==> src/rtl/rv_multicycle_ctrl.sv <==
// Multi-cycle RV32I control FSM: fetch/decode/execute/mem/writeback sequencing,
// datapath select generation, illegal-encoding trap and retired-instruction counter.
module rv_multicycle_ctrl #(
    parameter int unsigned CNT_W = 32
) (
    input  logic             clk,
    input  logic             rst_n,
    input  logic [31:0]      instr_i,
    input  logic             mem_ready_i,
    input  logic             branch_taken_i,
    output logic             ir_we_o,
    output logic             pc_we_o,
    output logic [1:0]       pc_sel_o,
    output logic             mem_req_o,
    output logic             mem_we_o,
    output logic             mem_addr_sel_o,
    output logic [2:0]       mem_funct3_o,
    output logic [3:0]       alu_op_o,
    output logic [1:0]       alu_a_sel_o,
    output logic             alu_b_sel_o,
    output logic [2:0]       imm_type_o,
    output logic [2:0]       branch_cmp_o,
    output logic             reg_we_o,
    output logic [1:0]       wb_sel_o,
    output logic             illegal_instr_o,
    output logic             retire_o,
    output logic [CNT_W-1:0] instret_o
);

    localparam int unsigned OPC_W = 7;
    localparam int unsigned F3_W  = 3;
    localparam int unsigned F7_W  = 7;

    localparam logic [OPC_W-1:0] OPC_R      = 7'b0110011;
    localparam logic [OPC_W-1:0] OPC_IALU   = 7'b0010011;
    localparam logic [OPC_W-1:0] OPC_LOAD   = 7'b0000011;
    localparam logic [OPC_W-1:0] OPC_STORE  = 7'b0100011;
    localparam logic [OPC_W-1:0] OPC_BRANCH = 7'b1100011;
    localparam logic [OPC_W-1:0] OPC_JAL    = 7'b1101111;
    localparam logic [OPC_W-1:0] OPC_JALR   = 7'b1100111;
    localparam logic [OPC_W-1:0] OPC_LUI    = 7'b0110111;
    localparam logic [OPC_W-1:0] OPC_AUIPC  = 7'b0010111;

    localparam logic [F7_W-1:0] F7_BASE = 7'b0000000;
    localparam logic [F7_W-1:0] F7_ALT  = 7'b0100000;

    localparam logic [3:0] ALU_ADD  = 4'd0;
    localparam logic [3:0] ALU_SUB  = 4'd1;
    localparam logic [3:0] ALU_SLL  = 4'd2;
    localparam logic [3:0] ALU_SLT  = 4'd3;
    localparam logic [3:0] ALU_SLTU = 4'd4;
    localparam logic [3:0] ALU_XOR  = 4'd5;
    localparam logic [3:0] ALU_SRL  = 4'd6;
    localparam logic [3:0] ALU_SRA  = 4'd7;
    localparam logic [3:0] ALU_OR   = 4'd8;
    localparam logic [3:0] ALU_AND  = 4'd9;

    localparam logic [2:0] IMM_I = 3'd0;
    localparam logic [2:0] IMM_S = 3'd1;
    localparam logic [2:0] IMM_B = 3'd2;
    localparam logic [2:0] IMM_U = 3'd3;
    localparam logic [2:0] IMM_J = 3'd4;

    typedef enum logic [2:0] {
        S_FETCH,
        S_DECODE,
        S_EXECUTE,
        S_MEM,
        S_WRITEBACK,
        S_TRAP
    } state_t;

    typedef enum logic [3:0] {
        C_R,
        C_IALU,
        C_LOAD,
        C_STORE,
        C_BRANCH,
        C_JAL,
        C_JALR,
        C_LUI,
        C_AUIPC,
        C_ILLEGAL
    } op_class_t;

    state_t            state_q, state_d;
    op_class_t         op_class_q, dec_class;
    logic [OPC_W-1:0]  opcode;
    logic [F3_W-1:0]   funct3;
    logic [F7_W-1:0]   funct7;
    logic              rd_zero;
    logic [3:0]        alu_fn;
    logic              unused_fields;

    assign opcode        = instr_i[6:0];
    assign funct3        = instr_i[14:12];
    assign funct7        = instr_i[31:25];
    assign rd_zero       = (instr_i[11:7] == 5'd0);
    assign unused_fields = ^instr_i[24:15];

    // Opcode classification with the reserved funct3/funct7 combinations mapped to illegal.
    always_comb begin
        dec_class = C_ILLEGAL;
        case (opcode)
            OPC_R: begin
                if (funct7 == F7_BASE ||
                    (funct7 == F7_ALT && (funct3 == 3'b000 || funct3 == 3'b101)))
                    dec_class = C_R;
            end
            OPC_IALU: begin
                if (funct3 == 3'b001) begin
                    if (funct7 == F7_BASE) dec_class = C_IALU;
                end else if (funct3 == 3'b101) begin
                    if (funct7 == F7_BASE || funct7 == F7_ALT) dec_class = C_IALU;
                end else begin
                    dec_class = C_IALU;
                end
            end
            OPC_LOAD: begin
                if (funct3 != 3'b011 && funct3 != 3'b110 && funct3 != 3'b111)
                    dec_class = C_LOAD;
            end
            OPC_STORE: begin
                if (funct3 <= 3'b010) dec_class = C_STORE;
            end
            OPC_BRANCH: begin
                if (funct3 != 3'b010 && funct3 != 3'b011) dec_class = C_BRANCH;
            end
            OPC_JAL:   dec_class = C_JAL;
            OPC_JALR: begin
                if (funct3 == 3'b000) dec_class = C_JALR;
            end
            OPC_LUI:   dec_class = C_LUI;
            OPC_AUIPC: dec_class = C_AUIPC;
            default:   dec_class = C_ILLEGAL;
        endcase
    end

    // ALU function for R/I arithmetic; SUB only exists in R-type, SRA/SRAI keyed on funct7[5].
    always_comb begin
        alu_fn = ALU_ADD;
        case (funct3)
            3'b000:  alu_fn = (op_class_q == C_R && funct7[5]) ? ALU_SUB : ALU_ADD;
            3'b001:  alu_fn = ALU_SLL;
            3'b010:  alu_fn = ALU_SLT;
            3'b011:  alu_fn = ALU_SLTU;
            3'b100:  alu_fn = ALU_XOR;
            3'b101:  alu_fn = funct7[5] ? ALU_SRA : ALU_SRL;
            3'b110:  alu_fn = ALU_OR;
            default: alu_fn = ALU_AND;
        endcase
    end

    always_ff @(posedge clk or negedge rst_n) begin
        if (!rst_n) state_q <= S_FETCH;
        else        state_q <= state_d;
    end

    always_ff @(posedge clk or negedge rst_n) begin
        if (!rst_n)                  op_class_q <= C_R;
        else if (state_q == S_DECODE) op_class_q <= dec_class;
    end

    always_ff @(posedge clk or negedge rst_n) begin
        if (!rst_n)        instret_o <= '0;
        else if (retire_o) instret_o <= instret_o + CNT_W'(1);
    end

    // Next state and combinational outputs; everything is forced low while reset is asserted.
    always_comb begin
        state_d         = state_q;
        ir_we_o         = 1'b0;
        pc_we_o         = 1'b0;
        pc_sel_o        = 2'd0;
        mem_req_o       = 1'b0;
        mem_we_o        = 1'b0;
        mem_addr_sel_o  = 1'b0;
        mem_funct3_o    = 3'd0;
        alu_op_o        = ALU_ADD;
        alu_a_sel_o     = 2'd0;
        alu_b_sel_o     = 1'b0;
        imm_type_o      = IMM_I;
        branch_cmp_o    = 3'd0;
        reg_we_o        = 1'b0;
        wb_sel_o        = 2'd0;
        illegal_instr_o = 1'b0;
        retire_o        = 1'b0;
        if (rst_n) begin
            case (state_q)
                S_FETCH: begin
                    mem_req_o = 1'b1;
                    if (mem_ready_i) begin
                        ir_we_o = 1'b1;
                        state_d = S_DECODE;
                    end
                end
                S_DECODE: begin
                    state_d = (dec_class == C_ILLEGAL) ? S_TRAP : S_EXECUTE;
                end
                S_EXECUTE: begin
                    state_d = S_WRITEBACK;
                    case (op_class_q)
                        C_R: alu_op_o = alu_fn;
                        C_IALU: begin
                            alu_op_o    = alu_fn;
                            alu_b_sel_o = 1'b1;
                            imm_type_o  = IMM_I;
                        end
                        C_LOAD: begin
                            alu_b_sel_o = 1'b1;
                            imm_type_o  = IMM_I;
                            state_d     = S_MEM;
                        end
                        C_STORE: begin
                            alu_b_sel_o = 1'b1;
                            imm_type_o  = IMM_S;
                            state_d     = S_MEM;
                        end
                        C_BRANCH: begin
                            pc_we_o      = 1'b1;
                            pc_sel_o     = {1'b0, branch_taken_i};
                            imm_type_o   = IMM_B;
                            branch_cmp_o = funct3;
                            retire_o     = 1'b1;
                            state_d      = S_FETCH;
                        end
                        C_JAL: begin
                            reg_we_o   = !rd_zero;
                            wb_sel_o   = 2'd2;
                            pc_sel_o   = 2'd1;
                            imm_type_o = IMM_J;
                            pc_we_o    = 1'b1;
                            retire_o   = 1'b1;
                            state_d    = S_FETCH;
                        end
                        C_JALR: begin
                            alu_b_sel_o = 1'b1;
                            imm_type_o  = IMM_I;
                            reg_we_o    = !rd_zero;
                            wb_sel_o    = 2'd2;
                            pc_sel_o    = 2'd2;
                            pc_we_o     = 1'b1;
                            retire_o    = 1'b1;
                            state_d     = S_FETCH;
                        end
                        C_LUI: begin
                            alu_a_sel_o = 2'd2;
                            alu_b_sel_o = 1'b1;
                            imm_type_o  = IMM_U;
                        end
                        C_AUIPC: begin
                            alu_a_sel_o = 2'd1;
                            alu_b_sel_o = 1'b1;
                            imm_type_o  = IMM_U;
                        end
                        default: state_d = S_TRAP;
                    endcase
                end
                S_MEM: begin
                    mem_req_o      = 1'b1;
                    mem_addr_sel_o = 1'b1;
                    mem_we_o       = (op_class_q == C_STORE);
                    mem_funct3_o   = funct3;
                    if (mem_ready_i) begin
                        if (op_class_q == C_STORE) begin
                            pc_we_o  = 1'b1;
                            retire_o = 1'b1;
                            state_d  = S_FETCH;
                        end else begin
                            state_d  = S_WRITEBACK;
                        end
                    end
                end
                S_WRITEBACK: begin
                    reg_we_o = !rd_zero;
                    wb_sel_o = (op_class_q == C_LOAD) ? 2'd1 : 2'd0;
                    pc_we_o  = 1'b1;
                    retire_o = 1'b1;
                    state_d  = S_FETCH;
                end
                S_TRAP: illegal_instr_o = 1'b1;
                default: state_d = S_FETCH;
            endcase
        end
    end

endmodule

==> config.mk <==
export PLATFORM = asap7
export DESIGN_NAME = rv_multicycle_ctrl
export DESIGN_NICKNAME = d
export VERILOG_FILES = /design/src/rtl/rv_multicycle_ctrl.sv
export SDC_FILE = /design/constraint.sdc
export NUM_CORES = 1
export LEC_CHECK = 0
export ABC_AREA = 1
export BUFFER_PORTS_ARGS = -buffer_cell BUFx2_ASAP7_75t_R
export CORE_MARGIN = 1
export CORE_UTILIZATION = 55
export CORNER = WC
export DETAILED_ROUTE_END_ITERATION = 12
export PLACE_DENSITY_LB_ADDON = 0.12
export SYNTH_ARGS = -nofsm -noshare
export SYNTH_HDL_FRONTEND = slang
export SYNTH_SLANG_ARGS = --single-unit
==> constraint.sdc <==
# times in ps, capacitances in fF
create_clock -name clk -period 700 [get_ports clk]
set_clock_uncertainty 20 [all_clocks]
set_input_delay 70 -clock clk [delete_from_list [all_inputs] [get_ports clk]]
set_output_delay 70 -clock clk [all_outputs]
set_load 2 [all_outputs]
==> impl_results.md, run 1 <==
* Post-Place Cell Area at 57.31 sq um
* Cells along the critical path: INVx4 -> AND3x4 -> INVx2 -> OR3x2 -> NAND2x2 -> BUFx2 -> BUFx2
* XOR/XNOR Fraction of Synth Area at 0.07025
* Least-Margin Pin Slew at 222.4 ps
* Slowest CP cell: DFFASRHQNx1
* Post-synthesis sequential area ratio at 0.3044
* Max frequency at 1492 MHz
* PD cells at 4510 nW/um^2
* Largest net degree at the start of global routing at 34
* Crit Path Max Fanout at 13
* Max-cap violations at 0
* Number of global-route vias before repair at 3602
* TritonCTS Buffers at 5
* Filler cells at 522
* Worst-Skew Late Latency at 80 ps
* CTS tree: built
* # IOs at 96
* WHS at 6.679 ps
* Cell mode on critical path: BUFx2
* Area Overhead vs Synth at 20.44%
* CTS H-tree lvls at 2
* Synth top area cells: DFFASRHQNx1, NOR2x1, AND3x1, INVx1, NAND2x1
* Drt total wl at 895 um
* Ant. Diodes at 0
* Placed cells at 586
* CTS Buffer Depth at 2
* Hold Vio Cnt, Final at 0
* Peak supply drop at 1.833 mV
* Yosys cell types at 33
* Compound-cell area share of the yosys netlist at 0.1336
* Vias after detailed routing at 3668
* Synth area leader: DFFASRHQNx1
* DRT antenna net count at 0
* Die W at 11.40 um
* CP Data Required Time at 610 ps
* Starting density of the core at 0.5663
* Unrepaired setup endpoints after global routing: false
* Global route overflow at 0
* First-pass GRT wire length at 1538 um
* Fin crit share at 0.9576
* CTS Root Cell: BUFx2
* Post-synthesis adder-cell area fraction at 0
* Mapped Avg Cell Area at 0.1193 sq um
* DRC at 0
* TNS Setup at 0 ps
* Static Leak at 659.2 nW
* Hold crit path type: input port to asynchronous set/reset pin
* Overall Global Routing Usage at 0.08962
* DR pass1 iterations at 3
* CP max stage delay at 142 ps
* Final min period at 670.3 ps
* Post-route insts no fill at 598
* Dpl hpwl at 737.8 um
* Iteration-0 DRC Markers at 76
* Crit path DAT at 580 ps
* Final setup fails at 0
* Sink Count at 39
* Mapped Area at 48.57 sq um
* Share of layout cells above drive strength 1 at 0.3226
* Worst setup EP type: output pin
* WS Path Type: flip-flop to output pin
* Rows at 34
* Flop and latch count out of synthesis at 39
* Via density at 6.134
* PostCTS Resize Cnt at 0
* Max transition margin at 0.3049
* Outcome: finished, final reports clean
* Critical Path Start Type: flip-flop
* Simple-Gate Fraction of Synth Area at 0.3894
* Largest family of logic cells by synthesized area: simple AND/OR/NAND/NOR gates
* Core Region at 85.76 sq um
* Reg clk slew, reported paths at 53 ps
* Slew Limit Fails at 0
* Die extent in y at 11.40 um
* Share of the synthesized area in the top cell type at 0.3044
* Routability congestion estimate at 0.5135
* Die area at 129.9 sq um
* Yosys Warn Count at 1
* Port bufs at 85
* Nets at 565
* Power Total at 0.0002638 W
* Post-DR wirelength/cell at 1.497 um
* Cells after synthesis at 407
* Cell area after layout at 58.50 sq um
==> sequential cells by signal, indices dropped and copies added, names as in the netlist <==
name and cells:
state_q 3, op_class_q 4, instret_o 32
==> worst paths after layout <==
path | start | end | slack (ps) | depth (start not counted)
setup / recovery | state_q[1]$_DFFE_PN0P_ | pc_we_o | 30 | 7
hold / removal | rst_n | state_q[1]$_DFFE_PN0P_ | 7 | 3
setup reg to reg | state_q[1]$_DFFE_PN0P_ | instret_o[23]$_DFFE_PN0P_ | 126 | 8
hold reg to reg | instret_o[16]$_DFFE_PN0P_ | instret_o[16]$_DFFE_PN0P_ | 72 | 1
max in group asynchronous | rst_n | instret_o[19]$_DFFE_PN0P_ | 486 | 4
min in group clk | instr_i[4] | op_class_q[1]$_DFFE_PN0P_ | 44 | 4
==> power breakdown <==
part	total (W)	internal [W]	switching, W
logic	0.000140	0.0000650	0.0000747
clock network	0.0000317	0.0000147	0.0000171
registers	0.0000919	0.0000681	0.0000237
total	0.000264	0.000148	0.000115
==> cell usage in the layout, fill, tap and decap left out, types with 11 or more instances in the layout <==
cell type	Yosys	final
AOI21x1	12	12
XOR2x2	18	18
NOR2x1	52	52
DFFASRHQNx1	39	39
AND3x1	37	37
OR3x1	11	11
AO21x1	19	19
BUFx2	12	96
OA21x2	13	13
TIEHIx1	1	39
AND2x2	18	18
NAND2x1	35	35
INVx1	72	72
==> critical path, delay by kind of cell (launching register included) <==
family                 cells  cell delay [ps]
and+or+nand+nor            3              181
buffers and inverters      4              173
DFF                        1              142
==> layer usage <==
metal / wire length, um / GRT usage / up-vias
M1: - / - / 1486
M2: 318 / 0.1920 / 1951
M3: 462 / 0.1888 / 185
M4: 79 / 0.02970 / 46
M5: 34 / 0.02450 / 0
M6: 0 / 0 / 0
M7: 0 / 0 / -
==> final cells by class <==
| cell class | instances | area (sq um) | area share |
|---|---|---|---|
| multi-input cells | 273 | 28.81 | 0.4925 |
| flip-flops and latches | 39 | 14.78 | 0.2527 |
| repair buffers | 92 | 6.780 | 0.1159 |
| inverters | 79 | 3.616 | 0.06181 |
| well taps | 68 | 1.983 | 0.03390 |
| tie cells | 39 | 1.706 | 0.02916 |
| clock buffers | 7 | 0.7436 | 0.01271 |
| clock inverters | 1 | 0.07290 | 0.001246 |
==> synthesized netlist by cell type (all sizes together) <==
cell	n
AND2	19
DFFASRHQN	39
AND4	6
OAI21	9
AO21	19
NAND3	10
AOI22	4
OR5	3
OA21	13
AND5	2
NOR3	7
INV	79
OA211	4
AND3	38
BUF	15
NAND2	40
TIEHI	1
AOI21	12
XOR2	21
OR3	12
NOR2	54
==> cells by family after synthesis <==
logic type             Yosys count
AND/OR/NAND/NOR                191
flip-flops                      39
XOR/XNOR                        21
buffers and inverters           94
other                            1
AO/OA/AOI/OAI                   61
==> metrics by stage <==
step | worst slack (ps) | utilization
3_5_place_dp | 116.8 | 0.6683
4_1_cts | 22.73 | 0.6804
3_3_place_gp | 117.7 | 0.6683
2_1_floorplan | 181.2 | -
5_1_grt | 8.518 | 0.6821
6_report | 29.67 | 0.6821
==> what timing repair did <==
item | CTS | global route
hold endpoints to repair | 13 | 0
setup endpoints to repair | 0 | 1
setup buffers | 0 | 1
hold buffers | 3 | 0
Power figures use the tool's default switching activity.
==> run 2, diff against run 1 <==
--- a/config.mk
+++ b/config.mk
@@ -5,10 +5,9 @@
 export SDC_FILE = /design/constraint.sdc
 export NUM_CORES = 1
 export LEC_CHECK = 0
-export ABC_AREA = 1
 export BUFFER_PORTS_ARGS = -buffer_cell BUFx2_ASAP7_75t_R
 export CORE_MARGIN = 1
-export CORE_UTILIZATION = 55
+export CORE_UTILIZATION = 54
 export CORNER = WC
 export DETAILED_ROUTE_END_ITERATION = 12
 export PLACE_DENSITY_LB_ADDON = 0.12
==> run 2 against run 1 <==
Sequential share of layout area rose by 3.4 points. Die area fell by 9.5%. Via count fell by 10%. Register-to-register slack lost 30 ps. Setup slack gained 66 ps. Sequential cell count stayed put. Maximum frequency is 11% higher. Synthesized cell count fell by 20%. Non-clock buffer count is 1 higher. Wire length down 6.0%. Critical endpoint is now instret_o[30]$_DFFE_PN0P_.
==> impl_results.md, run 2 <==
* Final core area utilization at 0.6775 (-0.004550)
* WL M3 at 398 um (-14%)
* PostCTS Resize Cnt at 0 (unchanged)
* Worst-Skew Late Latency at 80 ps (about the same)
* DRC at 0 (unchanged)
* CTS tree: built
* Port bufs at 85 (unchanged)
* Reg clk slew, reported paths at 58 ps (+5 ps)
* Synth top area cells: DFFASRHQNx1, XNOR2x2, AND2x2, AND3x1, INVx1
* Most common cell in the netlist: INVx1
* Final worst setup slack at 96.14 ps (+66.48 ps)
* Peak supply drop at 1.588 mV (-13%)
* Least-Margin Pin Slew at 171.8 ps (-50.62 ps)
* DR pass1 iterations at 3 (unchanged)
* Drt total wl at 841 um (-6.0%)
* CTS Buffer Depth at 2 (unchanged)
* Die extent in y at 10.84 um (-4.9%)
* Via density at 6.526 (+6.4%)
* Area of the multi-input gates at 23.55 sq um (-18%)
* Largest Register: instret_o
* Max transition margin at 0.4631 (+0.1582)
* Cells along the critical path: OR3x2 -> OR4x1 -> OR3x1 -> OR4x1 -> OR3x1 -> XNOR2x2
* WS Path Type: flip-flop to flip-flop
* Starting density of the core at 0.5548 (-0.01146)
* Seq pwr share at 0.343 (-0.005)
* Hold crit path type: input port to asynchronous set/reset pin
* Internal Dissipation at 0.0001035 W (-30%)
* Sequential cell area at 14.78 sq um (unchanged)
* Fin crit share at 0.8627 (-0.09497)
* Rows at 32 (-5.9%)
* Hold Vio Cnt, Final at 0 (unchanged)
* Global route overflow at 0 (unchanged)
* Die area at 117.5 sq um (-9.5%)
* Crit path DAT at 635 ps (+54 ps)
* Core Region at 76.05 sq um (-11%)
* Critical Path Start Type: flip-flop
* Family with the most delay on the worst path: simple AND/OR/NAND/NOR gates
* Filler cells at 442 (-15%)
* Max reg flops at 32 (unchanged)
* Overall Global Routing Usage at 0.08746 (-0.002167)
* WL M4 at 90 um (+14%)
* Routability congestion estimate at 0.5417 (+5.5%)
* Most frequent cells in the layout: BUFx2, INVx1, DFFASRHQNx1, TIEHIx1
* Post-CTS Setup Bufs at 0 (unchanged)
* Vias after detailed routing at 3302 (-10%)
* Post-synthesis sequential area ratio at 0.3504 (+0.04597)
* R2r setup slk at 96 ps (-30 ps)
* Biggest regs: instret_o (32), op_class_q (4), state_q (3)
* Dpl ws at 109.4 ps (-7.347 ps)
* Nets at 477 (-16%)
* Synth area leader: DFFASRHQNx1
* Final setup fails at 0 (unchanged)
* Dpl hpwl at 675.2 um (-8.5%)
* Mapped Avg Cell Area at 0.1302 sq um (+9.1%)
* Yosys cell types at 35 (+6.1%)
* Slew Limit Fails at 0 (unchanged)
* Post-DR wirelength/cell at 1.662 um (+11%)
* Largest net degree at the start of global routing at 29 (-15%)
* Max-cap violations at 0 (unchanged)
* Flop and latch count out of synthesis at 39 (unchanged)
* Number of global-route vias before repair at 3193 (-11%)
* Worst setup EP type: flip-flop
* Yosys Warn Count at 1 (unchanged)
* Crit Path Max Fanout at 9 (-4)
* Main synth FF type: DFFASRHQNx1
* CP Data Required Time at 731 ps (+121 ps)
* Most common cell after layout, fill and taps aside: BUFx2
* Psw at 0.00007615 W (-34%)
* Commonest cells post-synth: INVx1, DFFASRHQNx1, AND2x2, AND3x1
* Share of the synthesized area in the top cell type at 0.3504 (+0.04597)
* # IOs at 96 (unchanged)
* Static Leak at 598.7 nW (-9.2%)
* Outcome: finished, final reports clean
* Power share of the clock group at 0.162 (+0.042)
* Iteration-0 DRC Markers at 84 (+11%)
* Routed length on M2 at 318 um (unchanged)
* DRT antenna net count at 0 (unchanged)
* Slowest CP cell: DFFASRHQNx1
* Switch share at 0.4225 (-0.01516)
* Die W at 10.84 um (-4.9%)
* CTS Root Cell: BUFx2
* Max frequency at 1656 MHz (+11%)
* Area Overhead vs Synth at 22.11%
* Async SR Flop Fraction at 1.000 (unchanged)
* Final min period at 603.9 ps (-66.48 ps)
* Cells after synthesis at 324 (-20%)
* Unrepaired setup endpoints after global routing: false
* Share of layout cells above drive strength 1 at 0.3937 (+0.07102)
* Sink Count at 39 (unchanged)
* CP bufs+invs at 0 (-4)
* Mapped Area at 42.20 sq um (-13%)
* PD cells at 3498 nW/um^2 (-22%)
* CP max stage delay at 123 ps (-18 ps)
* First-pass GRT wire length at 1407 um (-8.5%)
* Comb pwr share at 0.495 (-0.036)
* TNS Setup at 0 ps (unchanged)
* Ant. Diodes at 0 (unchanged)
* TritonCTS Buffers at 5 (unchanged)
* CTS H-tree lvls at 2 (unchanged)
==> run 2: cell count changes in the layout (fill, tap and decap cells not counted), sizes merged, moves of 9 or more <==
cell   before  now
NOR2       54   11
INV        80   49
NAND2      40   10
XNOR2       0   27
OR4         0   22
XOR2       21    1
AND3       38   25
NAND3      10    1
==> run 2: power by group through the flow <==
stage               Clock (W)  Combinational, W  Sequential [W]
floorplan                   0         0.0000747       0.0000598
global placement            0         0.0000878       0.0000630
detailed placement          0         0.0000890       0.0000632
CTS                 0.0000293         0.0000894       0.0000619
global route        0.0000307         0.0000937       0.0000627
finish              0.0000292         0.0000892       0.0000618
==> run 2: per-stage QoR <==
stage	cells	hold slack [ps]	power [W]	cell area (sq um)
after floorplan	362	21.75	0.0001345	43.86
after global placement	497	80.07	0.0001507	50.72
after detailed placement	497	80.86	0.0001522	50.72
after CTS	506	10.01	0.0001806	51.53
after global routing	506	11.66	0.0001871	51.53
final	506	7.070	0.0001802	51.53
==> run 2: logic make-up (layout without fill, tap and decap cells) <==
| logic type | after synthesis | count (layout) | synth area share |
|---|---|---|---|
| xor gates and xnor gates | 28 | 28 | 0.1092 |
| AOI/OAI and AO/OA | 51 | 51 | 0.1413 |
| buffers and inverters | 69 | 149 | 0.09053 |
| and+or+nand+nor | 136 | 136 | 0.3075 |
| other | 1 | 39 | 0.001037 |
| DFF | 39 | 39 | 0.3504 |
==> run 2: what timing repair did <==
item / in CTS / in global routing
setup endpoints to repair: 0 / 0
endpoints found under the hold margin: 20 / 0
hold buffers: 1 / 0
==> run 2: cell type report <==
type	instances	area share
multi-input cells	215	0.4570
inverters	48	0.04075
clock buffers	7	0.01245
repair buffers	93	0.1319
tie cells	39	0.03311
well taps	64	0.03622
clock inverters	1	0.001698
flip-flops and latches	39	0.2869
==> run 2: final timing paths <==
| check | from | end | cells after the start |
|---|---|---|---|
| worst min-delay path | rst_n | instret_o[12]$_DFFE_PN0P_ | 2 |
| worst min register to register | instret_o[31]$_DFFE_PN0P_ | instret_o[31]$_DFFE_PN0P_ | 2 |
| worst max-delay path | instret_o[10]$_DFFE_PN0P_ | instret_o[30]$_DFFE_PN0P_ | 6 |
| worst max register to register | instret_o[10]$_DFFE_PN0P_ | instret_o[30]$_DFFE_PN0P_ | 6 |
| min in group clk | instr_i[3] | op_class_q[2]$_DFFE_PN0P_ | 4 |
| max in group asynchronous | rst_n | instret_o[10]$_DFFE_PN0P_ | 3 |
==> run 2: layer usage <==
metal | global-route usage | share of wire
M2 | 0.1978 | 0.38
M3 | 0.1723 | 0.47
M4 | 0.03210 | 0.11
M5 | 0.02639 | 0.040
M6 | 0 | 0
M7 | 0 | 0
==> run 3, diff against run 2 <==
--- a/config.mk
+++ b/config.mk
@@ -5,11 +5,11 @@
 export SDC_FILE = /design/constraint.sdc
 export NUM_CORES = 1
 export LEC_CHECK = 0
-export BUFFER_PORTS_ARGS = -buffer_cell BUFx2_ASAP7_75t_R
 export CORE_MARGIN = 1
-export CORE_UTILIZATION = 54
+export CORE_UTILIZATION = 64
 export CORNER = WC
 export DETAILED_ROUTE_END_ITERATION = 12
+export DONT_BUFFER_PORTS = 1
 export PLACE_DENSITY_LB_ADDON = 0.12
 export SYNTH_ARGS = -nofsm -noshare
 export SYNTH_HDL_FRONTEND = slang
==> run 3 against run 2 <==
Clock power about the same. Power down 4.8%. First-iteration DRC count fell by 1.2%. Cell count decreased by 17%. Die area decreased by 13%. Maximum frequency about the same. Critical path type unchanged. Highest routed layer unchanged.
==> impl_results.md, run 3 (synthesis results as in run 2) <==
* Crit path DAT at 636 ps (about the same)
* CTS tree: built
* Rows at 29 (-9.4%)
* Global route overflow at 0 (unchanged)
* Unrepaired setup endpoints after global routing: false
* Area Overhead vs Synth at 8.188%
* R2r setup slk at 97 ps (about the same)
* GRT Max-Usage Layer: M2
* Reg-to-Reg End: instret_o[30]$_DFFE_PN0P_
* Area of the multi-input gates at 23.55 sq um (unchanged)
* Max transition margin at 0.5340 (+0.07097)
* Largest Register: instret_o
* Most frequent cells in the layout: INVx1, DFFASRHQNx1, TIEHIx1
* Final min period at 603.5 ps (-0.3808 ps)
* # IOs at 96 (unchanged)
* DRT antenna net count at 0 (unchanged)
* Switch share at 0.4228 (about the same)
* First-pass GRT wire length at 1325 um (-5.8%)
* Worst setup EP type: flip-flop
* R2r startpoint: instret_o[10]$_DFFE_PN0P_
* PD cells at 3757 nW/um^2 (+7.4%)
* Internal Dissipation at 0.00009855 W (-4.8%)
* Seq pwr share at 0.372 (+0.029)
* Max reg flops at 32 (unchanged)
* Starting density of the core at 0.6698 (+0.1149)
* CP Data Required Time at 732 ps (+2 ps)
* Routability congestion estimate at 0.5489 (+1.3%)
* Post-CTS Setup Bufs at 0 (unchanged)
* Overall Global Routing Usage at 0.1013 (+0.01384)
* Critical Path Source: instret_o[10]$_DFFE_PN0P_
* Vias after detailed routing at 3057 (-7.4%)
* TNS Setup at 0 ps (unchanged)
* CTS Buffer Depth at 2 (unchanged)
* Sequential cell area at 14.78 sq um (unchanged)
* Post-DR wirelength/cell at 1.964 um (+18%)
* Core Region at 63.00 sq um (-17%)
* Most common cell after layout, fill and taps aside: INVx1
* Filler cells at 342 (-23%)
* Slew Limit Fails at 0 (unchanged)
* Die extent in y at 10.12 um (-6.6%)
* Final setup fails at 0 (unchanged)
* Max frequency at 1657 MHz (about the same)
* Critical Path Start Type: flip-flop
* Via density at 7.279 (+12%)
* Peak supply drop at 1.220 mV (-23%)
* Grt M3 use at 0.1973 (+0.02494)
* Dpl hpwl at 624.4 um (-7.5%)
* Nets at 397 (-17%)
* Fin crit share at 0.8621 (about the same)
* Power share of the clock group at 0.169 (+0.007)
* Psw at 0.00007252 W (-4.8%)
* DRC at 0 (unchanged)
* Worst-Skew Late Latency at 81 ps (about the same)
* Number of global-route vias before repair at 2858 (-10%)
* Register-to-Register Path Depth at 6 (unchanged)
* Port bufs at 0 (-100%)
* WS Path Type: flip-flop to flip-flop
* Share of layout cells above drive strength 1 at 0.2597 (-0.1340)
* Drt total wl at 825 um (-1.9%)
* Hold crit path type: input port to asynchronous set/reset pin
* Static Leak at 463.4 nW (-23%)
* DR pass1 iterations at 3 (unchanged)
* Die W at 10.12 um (-6.6%)
* TritonCTS Buffers at 5 (unchanged)
* Biggest regs: instret_o (32), op_class_q (4), state_q (3)
* Power Total at 0.0001715 W (-4.8%)
* Max-cap violations at 0 (unchanged)
* Ant. Diodes at 0 (unchanged)
* Sink Count at 39 (unchanged)
* Die area at 102.4 sq um (-13%)
* Outcome: finished, final reports clean
* Hold Buf Count CTS at 8 (+7)
* M2 GRT Util at 0.2223 (+0.02459)
* Reg clk slew, reported paths at 57 ps (about the same)
* Crit Path Max Fanout at 9 (unchanged)
* Least-Margin Pin Slew at 149.1 ps (-22.71 ps)
* CTS Root Cell: BUFx2
* CTS H-tree lvls at 2 (unchanged)
* Iteration-0 DRC Markers at 83 (-1.2%)
* Largest net degree at the start of global routing at 40 (+38%)
* M4 global-route usage at 0.04704 (+0.01494)
* Hold Vio Cnt, Final at 0 (unchanged)
* Comb pwr share at 0.459 (-0.036)
==> run 3: cell count changes in the layout (fill, tap and decap cells not counted) <==
| cell | delta |
|---|---|
| BUFx3 | -1 |
| BUFx2 | -81 |
| BUFx6f | +2 |
==> run 3: worst max-delay path, cell delays in order (launching register included) <==
cell,delay [ps]
DFFASRHQNx1,122
OR3x2,72
OR4x1,96
OR3x1,55
OR4x1,102
OR3x1,60
XNOR2x2,45
==> run 3: per-stage QoR <==
step	hold slack (ps)	worst slack, ps	cell area (sq um)	instances	utilization
2_1_floorplan	21.75	144.5	43.86	362	-
3_3_place_gp	24.72	115.4	44.19	404	0.7015
3_5_place_dp	23.31	112.6	44.19	404	0.7015
4_1_cts	12.39	98.54	45.65	420	0.7246
5_1_grt	7.749	84.16	45.65	420	0.7246
6_report	9.508	96.52	45.65	420	0.7246
==> run 3: power by group through the flow <==
stage | Sequential [W] | Combinational [W] | Clock, W
detailed placement | 0.0000650 | 0.0000747 | 0
finish | 0.0000638 | 0.0000787 | 0.0000291
CTS | 0.0000637 | 0.0000787 | 0.0000292
global placement | 0.0000647 | 0.0000740 | 0
global route | 0.0000647 | 0.0000833 | 0.0000305
floorplan | 0.0000598 | 0.0000747 | 0
==> run 3: area by class of cell <==
class	instances	area share
timing repair buffer	13	0.02395
tap	58	0.03705
inverter	48	0.04599
sequential	39	0.3239
tie	39	0.03737
clock buffer	7	0.01405
clock inverter	1	0.001916
multi-input combinational	215	0.5158
==> run 3: worst max path at each step <==
stage / end / slack (ps) / depth (start not counted)
finish: instret_o[30]$_DFFE_PN0P_ / 97 / 6
global route: instret_o[30]$_DFFE_PN0P_ / 84 / 6
CTS: instret_o[30]$_DFFE_PN0P_ / 99 / 6
detailed placement: instret_o[30]$_DFFE_PN0P_ / 113 / 6
global placement: instret_o[28]$_DFFE_PN0P_ / 115 / 6
floorplan: instret_o[25]$_DFFE_PN0P_ / 144 / 8
==> run 3: layer usage <==
layer / vias up / wire length (um) / part of all wire
M2: 1653 / 266 / 0.32
M3: 223 / 383 / 0.46
M4: 49 / 132 / 0.16
M6: 0 / 0 / 0
M1: 1132 / - / -
M7: - / 0 / 0
M5: 0 / 43 / 0.052
